[config.mk]
export PLATFORM = ihp-sg13g2
export DESIGN_NAME = iteration_frame_sender
export DESIGN_NICKNAME = d
export VERILOG_FILES = /design/src/rtl/ivt_frame_pkg.sv /design/src/rtl/uart_tx_byte.sv /design/src/rtl/iteration_frame_sender.sv
export SDC_FILE = /design/constraint.sdc
export NUM_CORES = 1
export LEC_CHECK = 0
export BUFFER_PORTS_ARGS = -buffer_cell sg13g2_buf_2
export CAP_MARGIN = 20
export CORE_UTILIZATION = 35
export CTS_CLUSTER_SIZE = 5
export DETAILED_ROUTE_END_ITERATION = 8
export GPL_ROUTABILITY_DRIVEN = 0
export PLACE_DENSITY_LB_ADDON = 0.2
export SETUP_SLACK_MARGIN = 0.15
export SLEW_MARGIN = 20
export SYNTH_ARGS = -nofsm -noshare
export SYNTH_HDL_FRONTEND = slang
export SYNTH_SLANG_ARGS = --single-unit
[constraint.sdc]
create_clock -name clk_72MHz -period 15.88 [get_ports clk_72MHz]
set_input_delay 0.794 -clock clk_72MHz [delete_from_list [all_inputs] [get_ports clk_72MHz]]
set_output_delay 0.794 -clock clk_72MHz [all_outputs]
set_load 0.005 [all_outputs]
[src/rtl/ivt_frame_pkg.sv]
// rtl/ivt_frame_pkg.sv - frame layout constants and checksum helper for the iteration frame sender
package ivt_frame_pkg;

  localparam int ITER_WIDTH    = 17;
  localparam int SENSORS       = 8;
  localparam int PAYLOAD_WIDTH = 2 * SENSORS * ITER_WIDTH;
  localparam int PAYLOAD_BYTES = PAYLOAD_WIDTH / 8;

  localparam int OFS_SYNC    = 0;
  localparam int OFS_SEQ     = OFS_SYNC + 1;
  localparam int OFS_PAYLOAD = OFS_SEQ + 1;
  localparam int OFS_CSUM    = OFS_PAYLOAD + PAYLOAD_BYTES;
  localparam int FRAME_BYTES = OFS_CSUM + 1;
  localparam int FRAME_WIDTH = FRAME_BYTES * 8;

  // The checksum covers the sequence number and the payload, not the sync byte.
  localparam int CSUM_SPAN_BYTES = OFS_CSUM - OFS_SEQ;

  function automatic logic [7:0] xor_bytes(input logic [8*CSUM_SPAN_BYTES-1:0] data);
    logic [7:0] acc;
    acc = 8'h00;
    for (int i = 0; i < CSUM_SPAN_BYTES; i++) begin
      acc = acc ^ data[8*i +: 8];
    end
    return acc;
  endfunction

endpackage

[src/rtl/uart_tx_byte.sv]
// rtl/uart_tx_byte.sv - 8N1 byte serialiser with start/data/stop bit timing
module uart_tx_byte #(
  parameter int CLKS_PER_BIT = 72
) (
  input  logic       clk,
  input  logic       rst,
  input  logic       start,
  input  logic [7:0] byte_data,
  output logic       tx,
  output logic       done
);

  localparam int CNT_W = (CLKS_PER_BIT > 1) ? $clog2(CLKS_PER_BIT) : 1;
  localparam logic [CNT_W-1:0] CNT_LAST = CNT_W'(CLKS_PER_BIT - 1);

  localparam logic [1:0] ST_IDLE  = 2'd0;
  localparam logic [1:0] ST_START = 2'd1;
  localparam logic [1:0] ST_DATA  = 2'd2;
  localparam logic [1:0] ST_STOP  = 2'd3;

  logic [1:0]       state;
  logic [CNT_W-1:0] bit_cnt;
  logic [2:0]       bit_idx;
  logic [7:0]       shift;
  logic             bit_end;

  assign bit_end = (bit_cnt == CNT_LAST);
  // Raised during the final stop-bit cycle so the caller's next step lines up with the line going idle.
  assign done = (state == ST_STOP) && bit_end;

  always_ff @(posedge clk or posedge rst) begin
    if (rst) begin
      state   <= ST_IDLE;
      bit_cnt <= '0;
      bit_idx <= 3'd0;
      shift   <= 8'h00;
      tx      <= 1'b1;
    end else begin
      case (state)
        ST_IDLE: begin
          if (start) begin
            state   <= ST_START;
            shift   <= byte_data;
            bit_cnt <= '0;
            tx      <= 1'b0;
          end
        end
        ST_START: begin
          if (bit_end) begin
            state   <= ST_DATA;
            bit_cnt <= '0;
            bit_idx <= 3'd0;
            tx      <= shift[0];
            shift   <= shift >> 1;
          end else begin
            bit_cnt <= bit_cnt + 1'b1;
          end
        end
        ST_DATA: begin
          if (bit_end) begin
            bit_cnt <= '0;
            if (bit_idx == 3'd7) begin
              state <= ST_STOP;
              tx    <= 1'b1;
            end else begin
              bit_idx <= bit_idx + 3'd1;
              tx      <= shift[0];
              shift   <= shift >> 1;
            end
          end else begin
            bit_cnt <= bit_cnt + 1'b1;
          end
        end
        default: begin
          if (bit_end) begin
            state   <= ST_IDLE;
            bit_cnt <= '0;
          end else begin
            bit_cnt <= bit_cnt + 1'b1;
          end
        end
      endcase
    end
  end

endmodule

[src/rtl/iteration_frame_sender.sv]
// rtl/iteration_frame_sender.sv - captures an iteration snapshot and sends it as a checksummed UART frame
module iteration_frame_sender
  import ivt_frame_pkg::*;
#(
  parameter int          CLKS_PER_BIT = 72,
  parameter logic [7:0]  SYNC_BYTE    = 8'hA5
) (
  input  logic                     clk_72MHz,
  input  logic                     reset,
  input  logic                     data_avl,
  input  logic [PAYLOAD_WIDTH-1:0] sensor_iterations,
  output logic                     reset_parser,
  output logic                     tx,
  output logic                     busy,
  output logic [15:0]              frames_sent
);

  localparam logic [1:0] ST_IDLE = 2'd0;
  localparam logic [1:0] ST_BYTE = 2'd1;
  localparam logic [1:0] ST_NEXT = 2'd2;

  logic [1:0]             state;
  logic [FRAME_WIDTH-1:0] frame;
  logic [FRAME_WIDTH-1:0] frame_shifted;
  logic [5:0]             byte_idx;
  logic [7:0]             seq;
  logic                   capture;
  logic                   advance;
  logic                   byte_start;
  logic                   byte_done;
  logic [7:0]             byte_data;
  logic [7:0]             csum;

  assign capture    = (state == ST_IDLE) && data_avl;
  assign advance    = (state == ST_NEXT) && (byte_idx < 6'(OFS_CSUM));
  assign byte_start = capture | advance;

  // The frame register shifts up one byte per NEXT, so the byte to send next always sits at the top.
  assign frame_shifted = frame << 8;
  assign byte_data     = capture ? SYNC_BYTE : frame_shifted[FRAME_WIDTH-1 -: 8];
  assign csum          = xor_bytes({seq, sensor_iterations});

  always_ff @(posedge clk_72MHz or posedge reset) begin
    if (reset) begin
      state        <= ST_IDLE;
      frame        <= '0;
      byte_idx     <= 6'd0;
      seq          <= 8'h00;
      frames_sent  <= 16'h0000;
      busy         <= 1'b0;
      reset_parser <= 1'b0;
    end else begin
      reset_parser <= capture;
      case (state)
        ST_IDLE: begin
          if (data_avl) begin
            frame    <= {SYNC_BYTE, seq, sensor_iterations, csum};
            byte_idx <= 6'd0;
            busy     <= 1'b1;
            state    <= ST_BYTE;
          end
        end
        ST_BYTE: begin
          if (byte_done) begin
            state <= ST_NEXT;
          end
        end
        ST_NEXT: begin
          if (advance) begin
            frame    <= frame_shifted;
            byte_idx <= byte_idx + 6'd1;
            state    <= ST_BYTE;
          end else begin
            frames_sent <= frames_sent + 16'd1;
            seq         <= seq + 8'd1;
            busy        <= 1'b0;
            state       <= ST_IDLE;
          end
        end
        default: begin
          state <= ST_IDLE;
        end
      endcase
    end
  end

  uart_tx_byte #(
    .CLKS_PER_BIT(CLKS_PER_BIT)
  ) u_tx_byte (
    .clk      (clk_72MHz),
    .rst      (reset),
    .start    (byte_start),
    .byte_data(byte_data),
    .tx       (tx),
    .done     (byte_done)
  );

endmodule
==> out/qor.csv, run 1 <==
stage,metric,value,unit
status,run_status,"finished, violations left",
status,violations,max-fanout violations,
power,power.share.combinational,0.120,
timing,finalWorstPathRequiredPeriod,2.805,ns
timing,max_freq,356.6,MHz
grt,via_count_of_the_first_global_routing_pass,14572,
power,internal,2.651,mW
routing,drt_pre_antenna_iters,4,
synth,count_of_unique_library_cells_instantiated_by_yosys,30,
routing,totalWireLength,75840,um
layout,most_common_cell_after_layout_fill_and_taps_aside,mux2_1,
setup_path,critical_path_class,in -> reg,
setup_path,timing.critical_path.from_type,primary input,
setup_path,critical_path_peak_fanout,8,
routing,num_vias,12936,
setup_path,critical_path.cell_chain,buf_2 > nand2_1 > inv_1 > nor2_1 > buf_1 > buf_1 > buf_1 > buf_1 > buf_1 > buf_1 > buf_1 > mux2_1,
layout,nets,2426,
placement,detailedPlace.worstSlack,12.68,ns
synth,syn-cell-area,33760,um^2
synth,synth-seq-cells,343,
routing,detailedRoute.firstIterationViolations,542,
floorplan,die_height,345.6,um
floorplan,tap-cell-count,0,
timing,layout_setup_ws,13.08,ns
power,netSwitchingFraction,0.1901,
synth,yosys.area.top_type,dfrbpq_1,
power,irDropWorstVdd,9095,uV
clock_tree,clock-sinks,343,
setup_path,ff2ff_path_depth,11,
routing,drc,0,
power,leakagePower,3695,nW
power,p_total,3.278,mW
timing,finalHoldViolCount,0,
clock_tree,clkTransAtPathRegs,0.02,ns
power,power-per-cell-area,79.77,nW/um^2
synth,post_synthesis_average_cell_area,19.85,um^2
timing,fin_hold_ws,0.2778,ns
layout,layoutNonFillerInstCount,2161,
grt,pin_count_of_the_biggest_net_entering_global_routing,17,
timing,final.period_utilization,0.1766,
synth,yosys_warnings,1,
routing,final_antenna_net_count,0,
layout,antenna_diode_count,0,
synth,dominantRegCellSynth,dfrbpq_1,
setup_path,critPathMostFrequentCell,buf_1,
worst_hold_path,hold-path-endpoint,frame[222],
floorplan,floorplan.die_area,119400,um^2
layout,flow.area_growth_from_synthesis,21.74,%
timing,maxSlewHeadroom,0.8262,
clock_tree,h-tree-depth,4,
grt,grt-ovfl-total,0,
clock_tree,clk_root_buffer_cell,buf_16,
clock_tree,tritoncts,done,
synth,synth_top_area_frac,0.4977,
power,pwr-share-clk,0.374,
floorplan,die_width,345.6,um
timing,worst_margin_pin_slew,0.4359,ns
layout,layout-drive-gt1-share,0.1846,
placement,place.detailed.instances,2063,
placement,placement.io_buffers,293,
floorplan,area_of_the_core,94940,um^2
worst_hold_path,hp-class,reg -> reg,
worst_hold_path,hold_depth,2,
routing,routed_wire_length_per_instance,35.09,um
grt,antenna_found_initial,0,
clock_tree,post_cts.repair.setup_buffers,0,
setup_path,largest_delay_contributor_family_on_the_critical_path,buffers and inverters,
synth,postSynthCellCount,1701,
floorplan,io-pin-count,294,
setup_path,r2r_slack,13.24,ns
timing,final-max-slew-violation-count,0,
grt,grt_use_total,0.08341,
clock_tree,cts_stage_hold_buffer_count,0,
clock_tree,cts_repair_resize_count,0,
floorplan,placement_rows,81,
synth,synth-seq-area-share,0.4977,
clock_tree,clk_latency,0.33,ns
layout,final_cell_mix,"358 x mux2_1, 343 x dfrbpq_1, 293 x buf_2, 250 x xnor2_1, 188 x buf_1",
worst_hold_path,holdCritStartpoint,frame[222],
power,register_share_of_total_power,0.506,
run,cap_violations,0,
setup_path,critPathMaxStageDelay,0.31,ns
synth,syn_nets,1976,
timing,grt_setup_unrepaired,false,
timing,drv_fanout,1,
timing,finalSetupViolCount,0,
layout,final.fill_count,5551,
setup_path,crit-reg2reg-launch,byte_idx[3],
routing,routed_vias_inst,5.986,
timing,setup_total_negative_slack,0,ns
setup_path,critPathSlowestCell,nor2_1,
grt,global_route_wire_length_before_repair,111200,um
synth,main_area_contributors_after_synthesis,"dfrbpq_1 50%, mux2_1 19%, xnor2_1 11%, o21ai_1 3.4%, a21oi_1 3.2%",
setup_path,worstSetupEndpointType,flop,
setup_path,r2r_end,frame[63],
setup_path,critical_path_buf_inv_count,9,
power,switchingPower,0.6231,mW
floorplan,effective_utilization_at_floorplan,0.3556,
setup_path,critical_path_required,16.09,ns
setup_path,arrival,3.02,ns
timing,finalClockSkew,0.01424,ns
placement,hpwl,61910,um
clock_tree,tritoncts.num_buffers,86,
clock_tree,ctsLongestPathBuffers,3,
-- final cells by class --
type | count | area [um^2] | share of cell area
clock buffers | 97 | 4400 | 0.1071
clock inverters | 1 | 7.258 | 0.0001766
inverters | 21 | 114.3 | 0.002781
multi-input cells | 1218 | 15750 | 0.3832
flip-flops and latches | 343 | 16800 | 0.4089
repair buffers | 481 | 4023 | 0.09788
-- cells in the mapped netlist, drive strengths merged, types with 15 or more instances --
| cell | number |
|---|---|
| a21oi | 118 |
| and2 | 106 |
| buf | 119 |
| dfrbpq | 343 |
| inv | 21 |
| mux2 | 358 |
| nand2 | 132 |
| nand3 | 15 |
| nor2 | 24 |
| o21ai | 127 |
| xnor2 | 250 |
| xor2 | 53 |
-- worst register-to-register path: stages (launching register included) --
cell	delay, ns
dfrbpq_1	0.20
or3_1	0.12
a21oi_1	0.14
nor2_1	0.35
buf_1	0.28
buf_1	0.20
buf_1	0.21
buf_1	0.20
buf_1	0.20
buf_1	0.18
buf_1	0.24
mux2_1	0.21
-- cells by family after synthesis --
group | count (synthesis) | synth area share
xor gates and xnor gates | 303 | 0.1303
buffers and inverters | 140 | 0.03574
DFF | 343 | 0.4977
AOI/OAI and AO/OA | 255 | 0.06916
muxes | 358 | 0.1924
and+or+nand+nor | 302 | 0.07465
-- power by group through the flow --
stage / Sequential (mW) / Clock, mW / Combinational, mW
2_1_floorplan: 1.65 / 0 / 0.292
3_3_place_gp: 1.67 / 0 / 0.393
3_5_place_dp: 1.67 / 0 / 0.403
4_1_cts: 1.66 / 1.23 / 0.402
5_1_grt: 1.69 / 1.27 / 0.443
6_report: 1.66 / 1.23 / 0.392
-- per-layer routing --
| layer | vias up | track usage | wire [um] |
|---|---|---|---|
| Metal1 | 6948 | - | - |
| Metal2 | 5914 | 0.1943 | 39260 |
| Metal3 | 74 | 0.1423 | 35390 |
| Metal4 | 0 | 0.001344 | 1191 |
| Metal5 | - | 0 | 0 |
-- state kept, by name (all words and copies together), names as in the netlist, 2 cells and up --
name	cells
byte_idx	6
frame	288
frames_sent	16
seq	8
state	2
u_tx_byte.bit_cnt	7
u_tx_byte.bit_idx	3
u_tx_byte.shift	8
u_tx_byte.state	2
-- stage by stage --
step / util / area [um^2]
global placement: 0.3864 / 36690
floorplan: - / 33760
finish: 0.4329 / 41100
global route: 0.4329 / 41100
detailed placement: 0.3864 / 36690
CTS: 0.4329 / 41100
-- how the worst max path moves through the flow --
stage / depth (start not counted) / to / start
floorplan: 1 / busy / reset
global placement: 12 / frame[87] / data_avl
detailed placement: 12 / frame[97] / data_avl
CTS: 12 / frame[105] / data_avl
global route: 12 / frame[97] / data_avl
finish: 12 / frame[63] / data_avl
(Power assumes the default switching activity.)
==> run 2, diff against run 1 <==
--- a/config.mk
+++ b/config.mk
@@ -5,6 +5,7 @@
 export SDC_FILE = /design/constraint.sdc
 export NUM_CORES = 1
 export LEC_CHECK = 0
+export ABC_AREA = 1
 export BUFFER_PORTS_ARGS = -buffer_cell sg13g2_buf_2
 export CAP_MARGIN = 20
 export CORE_UTILIZATION = 35
==> constraint.sdc (replaced) <==
create_clock -name clk_72MHz -period 2.86 [get_ports clk_72MHz]
set_input_delay 0.143 -clock clk_72MHz [delete_from_list [all_inputs] [get_ports clk_72MHz]]
set_output_delay 0.143 -clock clk_72MHz [all_outputs]
set_load 0.005 [all_outputs]
==> run 2 against run 1 <==
Compared with the run above:
- worst setup slack lost 12 ns
- the run still ends with max-fanout violations unresolved
- via count grew 39%
- largest cell class unchanged
- critical path type is now reg -> reg
- synthesized cell count grew 53%
- routed wire length grew 31%
==> out/qor.csv, run 2 <==
stage,metric,value,unit
power,irDropWorstVdd,12970,uV
power,power.share.combinational,0.091,
setup_path,critPathMostFrequentCell,buf_1,
layout,final.fill_count,6347,
synth,count_of_unique_library_cells_instantiated_by_yosys,28,
timing,finalClockSkew,0.01703,ns
status,violations,max-fanout violations,
synth,syn_nets,2876,
grt,global_route_wire_length_before_repair,141800,um
floorplan,placement_rows,84,
synth,synth-seq-area-share,0.4635,
setup_path,crit_path_start,state[1],
setup_path,r2r_slack,0.90,ns
layout,most_common_cell_after_layout_fill_and_taps_aside,nand2_1,
layout,final_cell_mix,"491 x nand2_1, 343 x dfrbpq_1, 317 x inv_1, 306 x nor2_1, 298 x buf_2",
worst_hold_path,holdCritStartpoint,sensor_iterations[7],
floorplan,io-pin-count,294,
floorplan,floorplan.die_area,127300,um^2
routing,routed_vias_inst,5.751,
setup_path,ff2ff_path_depth,13,
floorplan,die_width,356.8,um
run,cap_violations,0,
clock_tree,clk_root_buffer_cell,buf_16,
placement,hpwl,83580,um
power,register_share_of_total_power,0.443,
timing,finalHoldViolCount,0,
power,power-per-cell-area,331.7,nW/um^2
clock_tree,clock-sinks,343,
synth,postSynthCellCount,2601,
worst_hold_path,hold-path-endpoint,frame[15],
placement,detailedPlace.worstSlack,0.9312,ns
worst_hold_path,hp-class,in -> reg,
routing,drt_pre_antenna_iters,5,
clock_tree,clkTransAtPathRegs,0.02,ns
grt,grt-ovfl-total,0,
placement,placement_cell_area,39760,um^2
synth,syn-cell-area,36250,um^2
setup_path,critical_path_required,3.06,ns
layout,largest-register,frame,
layout,multi_input_area,16660,um^2
layout,largest_register_ff_count,288,
setup_path,critPathMaxStageDelay,0.20,ns
layout,flow.area_growth_from_synthesis,22.15,%
floorplan,tap-cell-count,0,
floorplan,area_of_the_core,102000,um^2
timing,max_freq,510.0,MHz
power,internal,11.93,mW
power,pwr-share-clk,0.466,
clock_tree,tritoncts,done,
setup_path,r2r_end,frame[150],
setup_path,arrival,2.16,ns
routing,drc,0,
synth,main_area_contributors_after_synthesis,"dfrbpq_1 46%, nand2_1 9.8%, xnor2_1 8.0%, o21ai_1 7.1%, a21oi_1 6.7%",
setup_path,critical_path.cell_chain,inv_2 > nor2_2 > buf_2 > buf_1 > buf_1 > buf_1 > buf_1 > buf_1 > buf_1 > nor2_1 > a21oi_1 > nand2_1 > o21ai_1,
timing,final.period_utilization,0.6855,
timing,final-max-slew-violation-count,0,
timing,drv_fanout,1,
synth,synth-seq-cells,343,
timing,finalWorstPathRequiredPeriod,1.961,ns
routing,totalWireLength,99360,um
floorplan,effective_utilization_at_floorplan,0.3555,
timing,setup_total_negative_slack,0,ns
routing,detailedRoute.firstIterationViolations,765,
layout,nets,3381,
synth,yosys_warnings,1,
synth,yosys.cell_count.top_type,nand2_1,
layout,layout-drive-gt1-share,0.1374,
setup_path,critical_path_peak_fanout,8,
routing,routed_wire_length_per_instance,31.89,um
placement,place.detailed.instances,3011,
power,switchingPower,2.757,mW
synth,post_synthesis_average_cell_area,13.94,um^2
routing,final_antenna_net_count,0,
grt,pin_count_of_the_biggest_net_entering_global_routing,17,
placement,placement.io_buffers,293,
setup_path,worstSetupEndpointType,flop,
layout,largest_registers_in_the_final_layout,"frame x288, frames_sent x16",
layout,layoutNonFillerInstCount,3116,
synth,yosys.area.top_type,dfrbpq_1,
status,run_status,"finished, violations left",
layout,utilization,0.4343,
worst_hold_path,hold_depth,3,
timing,worst_margin_pin_slew,0.3899,ns
timing,grt_setup_unrepaired,false,
synth,dominantRegCellSynth,dfrbpq_1,
power,leakagePower,3854,nW
synth,synth_top_area_frac,0.4635,
synth,yosys-top-cells-count,"491 x nand2_1, 343 x dfrbpq_1, 318 x inv_1",
grt,via_count_of_the_first_global_routing_pass,18659,
grt,grt_use_total,0.1014,
power,netSwitchingFraction,0.1877,
setup_path,crit-reg2reg-launch,state[1],
grt,antenna_found_initial,0,
clock_tree,ctsLongestPathBuffers,3,
timing,maxSlewHeadroom,0.8445,
clock_tree,h-tree-depth,4,
floorplan,die_height,356.8,um
layout,seq_area,16800,um^2
layout,antenna_diode_count,0,
routing,num_vias,17920,
timing,finalSetupViolCount,0,
layout,design_area,44280,um^2
timing,layout_setup_ws,0.8994,ns
clock_tree,tritoncts.num_buffers,86,
setup_path,critical_path_class,reg -> reg,
clock_tree,post_cts.repair.setup_buffers,0,
clock_tree,clk_latency,0.34,ns
setup_path,critPathSlowestCell,buf_2,
setup_path,timing.critical_path.from_type,flop,
-- run 2: cell types whose count changed in the layout (fill, tap and decap cells not counted), moves of 104 or more --
cell | before | now
o21ai_1 | 127 | 283
nand2_1 | 131 | 491
and2_1 | 106 | 2
inv_1 | 21 | 317
nor2_1 | 22 | 306
a21oi_1 | 118 | 267
mux2_1 | 358 | 15
-- run 2: metrics by stage --
step	hold slack (ns)	power [mW]
after floorplan	0.2469	7.365
after global placement	0.2650	7.851
after detailed placement	0.2596	7.877
after CTS	0.008008	14.72
after global routing	0.002417	15.08
final	0.06588	14.69
-- run 2: final cells by class --
class                      count  share of cell area
multi-input combinational   1801              0.3762
inverter                     322             0.03995
timing repair buffer         552              0.1048
sequential                   343              0.3795
clock inverter                 1           0.0001639
clock buffer                  97             0.09936
-- run 2: per-layer routing --
layer	global-route usage	wire length, um
Metal5	0	0
Metal4	0.0007626	1695
Metal3	0.1981	53780
Metal2	0.2054	43880
-- run 2: logic make-up after synthesis --
family          synth area share
compound gates            0.1491
xor+xnor                  0.1069
buf+inv                  0.07688
flops                     0.4635
mux                     0.007508
simple gates              0.1961
-- run 2: critical path: cells and delay by family (launching register included) --
family | cells | cell delay [ns]
AOI/OAI and AO/OA | 2 | 0.13
buffers and inverters | 8 | 1.27
DFF | 1 | 0.19
and+or+nand+nor | 3 | 0.24
-- run 2: repair_timing --
action | CTS | global route
hold buffers | 1 | 6
resized for setup | 0 | 0
hold endpoints to repair | 1 | 6
-- run 2: worst max path at each step --
| stage | end | cells past startpoint | slack (ns) |
|---|---|---|---|
| finish | frame[150] | 13 | 0.90 |
| global route | frame[150] | 13 | 0.66 |
| CTS | frame[150] | 13 | 0.93 |
| detailed placement | frame[150] | 13 | 0.93 |
| global placement | frame[113] | 13 | 0.97 |
| floorplan | busy | 1 | 1.02 |
-- run 2: power by group through the flow --
stage	sequential, mW	clock (mW)	combinational [mW]
after floorplan	6.56	0	0.806
after global placement	6.55	0	1.30
after detailed placement	6.55	0	1.33
after CTS	6.51	6.87	1.34
after global routing	6.52	7.07	1.49
final	6.51	6.84	1.34
==> run 3, diff against run 2 <==
--- a/config.mk
+++ b/config.mk
@@ -5,7 +5,7 @@
 export SDC_FILE = /design/constraint.sdc
 export NUM_CORES = 1
 export LEC_CHECK = 0
-export ABC_AREA = 1
+export ABC_AREA = 0
 export BUFFER_PORTS_ARGS = -buffer_cell sg13g2_buf_2
 export CAP_MARGIN = 20
 export CORE_UTILIZATION = 35
==> constraint.sdc (replaced) <==
create_clock -name clk_72MHz -period 1.64 [get_ports clk_72MHz]
set_input_delay 0.082 -clock clk_72MHz [delete_from_list [all_inputs] [get_ports clk_72MHz]]
set_output_delay 0.082 -clock clk_72MHz [all_outputs]
set_load 0.005 [all_outputs]
==> run 3 against run 2 <==
Compared with the run above:
- the run still ends with max-fanout violations unresolved
- critical path depth decreased by 4
- routed wire length decreased by 18%
- via count decreased by 21%
- first-iteration DRC count decreased by 16%
- clock skew decreased by 0.0014 ns
- final cell count decreased by 23%
- global-route usage decreased by 1.4 points
- sequential share of layout area decreased by 0.63 points
- critical path type unchanged
- highest routed layer unchanged
==> out/qor.csv, run 3 (same netlist as run 1, synthesis figures left out) <==
stage,metric,value,unit
timing,finalSetupViolCount,0,
grt,global_route_wire_length_before_repair,117100,um
setup_path,arrival,1.64,ns
timing,drv_fanout,1,
power,pwr-share-clk,0.369,
placement,place.detailed.instances,2119,
power,leakagePower,3526,nW
setup_path,critical_path_peak_fanout,8,
timing,finalClockSkew,0.01565,ns
layout,antenna_diode_count,0,
clock_tree,clock-sinks,343,
status,violations,max-fanout violations,
layout,nets,2679,
floorplan,placement_rows,81,
routing,detailedRoute.firstIterationViolations,642,
setup_path,worstSetupEndpointType,flop,
clock_tree,clk_root_buffer_cell,buf_16,
routing,num_vias,14074,
floorplan,io-pin-count,294,
timing,fin_hold_ws,0.04597,ns
layout,final.fill_count,5327,
layout,most_common_cell_after_layout_fill_and_taps_aside,mux2_1,
worst_hold_path,holdCritStartpoint,sensor_iterations[266],
layout,layoutNonFillerInstCount,2414,
clock_tree,clk_latency,0.34,ns
setup_path,timing.critical_path.from_type,flop,
clock_tree,h-tree-depth,4,
status,run_status,"finished, violations left",
grt,via_count_of_the_first_global_routing_pass,15334,
floorplan,tap-cell-count,0,
timing,grt_setup_unrepaired,true,
layout,largest_registers_in_the_final_layout,"frame x288, frames_sent x16",
grt,grt_use_total,0.08775,
timing,max_freq,699.8,MHz
clock_tree,clkTransAtPathRegs,0.02,ns
grt,pin_count_of_the_biggest_net_entering_global_routing,17,
setup_path,crit_path_start,u_tx_byte.bit_cnt[1],
routing,final_antenna_net_count,0,
run,cap_violations,0,
setup_path,crit-reg2reg-launch,u_tx_byte.bit_cnt[1],
power,register_share_of_total_power,0.502,
floorplan,die_width,345.6,um
layout,flow.area_growth_from_synthesis,33.42,%
floorplan,effective_utilization_at_floorplan,0.3556,
placement,hpwl,64110,um
setup_path,critical_path_class,reg -> reg,
floorplan,die_height,345.6,um
floorplan,floorplan.die_area,119400,um^2
power,power.share.combinational,0.129,
layout,utilization,0.4744,
routing,routed_vias_inst,5.830,
placement,placement_cell_area,37520,um^2
placement,placement.io_buffers,293,
clock_tree,tritoncts,done,
routing,totalWireLength,81710,um
power,internal,25.98,mW
layout,design_area,45040,um^2
setup_path,critPathMostFrequentCell,o21ai_1,
clock_tree,ctsLongestPathBuffers,3,
routing,routed_wire_length_per_instance,33.85,um
timing,layout_setup_ws,0.2111,ns
routing,drc,0,
placement,detailedPlace.worstSlack,-0.01479,ns
floorplan,area_of_the_core,94940,um^2
timing,setup_total_negative_slack,0,ns
power,p_total,32.07,mW
layout,seq_area,16810,um^2
power,power-per-cell-area,712.1,nW/um^2
timing,maxSlewHeadroom,0.8384,
setup_path,critPathSlowestCell,dfrbpq_1,
routing,metal4_wirelength,1251,um
timing,worst_margin_pin_slew,0.4052,ns
power,irDropWorstVdd,15540,uV
layout,largest_register_ff_count,288,
timing,finalWorstPathRequiredPeriod,1.429,ns
worst_hold_path,hold_depth,3,
clock_tree,tritoncts.num_buffers,86,
grt,antenna_found_initial,0,
routing,detail_route.wirelength.metal2,43450,um
setup_path,critPathMaxStageDelay,0.20,ns
worst_hold_path,hp-class,in -> reg,
setup_path,critical_path.cell_chain,nand3_1 > nor4_2 > buf_2 > nand2_2 > o21ai_1 > nand2b_2 > o21ai_1 > buf_4 > mux2_1,
layout,largest-register,frame,
power,netSwitchingFraction,0.1900,
routing,metal3_wirelength,37010,um
routing,drt_pre_antenna_iters,5,
grt,grt-ovfl-total,0,
setup_path,critical_path_required,1.85,ns
timing,finalHoldViolCount,0,
layout,final_cell_mix,"358 x mux2_1, 340 x dfrbpq_1, 335 x buf_2, 250 x xnor2_1, 192 x buf_1",
timing,final.period_utilization,0.8713,
setup_path,ff2ff_path_depth,9,
power,switchingPower,6.094,mW
timing,final-max-slew-violation-count,0,
layout,multi_input_area,15760,um^2
layout,layout-drive-gt1-share,0.1972,
run 3: critical path: cells and delay by family (launching register included):
kind | cells | cell delay (ns)
buffers and inverters | 2 | 0.31
muxes | 1 | 0.17
DFF | 1 | 0.20
AOI/OAI and AO/OA | 2 | 0.14
and+or+nand+nor | 4 | 0.48
run 3: final cells by class:
| class | count | share of cell area |
|---|---|---|
| Inverter | 21 | 0.002820 |
| Sequential cell | 343 | 0.3732 |
| Clock buffer | 97 | 0.09769 |
| Clock inverter | 1 | 0.0001611 |
| Multi-Input combinational cell | 1218 | 0.3499 |
| Timing Repair Buffer | 734 | 0.1762 |
run 3: routing by layer:
| layer | GRT usage | share of wire | vias up |
|---|---|---|---|
| Metal5 | 0 | 0 | - |
| Metal4 | 0.001131 | 0.015 | 0 |
| Metal3 | 0.1461 | 0.45 | 193 |
| Metal2 | 0.2092 | 0.53 | 6416 |
| Metal1 | - | - | 7465 |
run 3: worst paths after layout:
path / slack [ns] / end
worst max-delay path: 0.21 / u_tx_byte.shift[1]
min in group asynchronous: 0.11 / frame[142]
worst min register to register: 0.28 / frames_sent[15]
max in group asynchronous: 0.98 / frame[257]
worst max register to register: 0.21 / u_tx_byte.shift[1]
worst min-delay path: 0.05 / frame[274]
run 3: repair_timing:
| item | in CTS | in global routing |
|---|---|---|
| hold endpoints to repair | 131 | 48 |
| pin swaps | 0 | 14 |
| gates resized for setup | 3 | 23 |
| setup buffers | 0 | 18 |
| hold buffers | 131 | 48 |
| endpoints found under the setup margin | 33 | 120 |
run 3: power by group through the flow:
stage | sequential [mW] | combinational [mW] | clock (mW)
2_1_floorplan | 15.7 | 2.82 | 0
3_3_place_gp | 16.2 | 3.83 | 0
3_5_place_dp | 16.2 | 3.91 | 0
4_1_cts | 16.1 | 4.12 | 11.9
5_1_grt | 16.4 | 4.59 | 12.3
6_report | 16.1 | 4.13 | 11.8
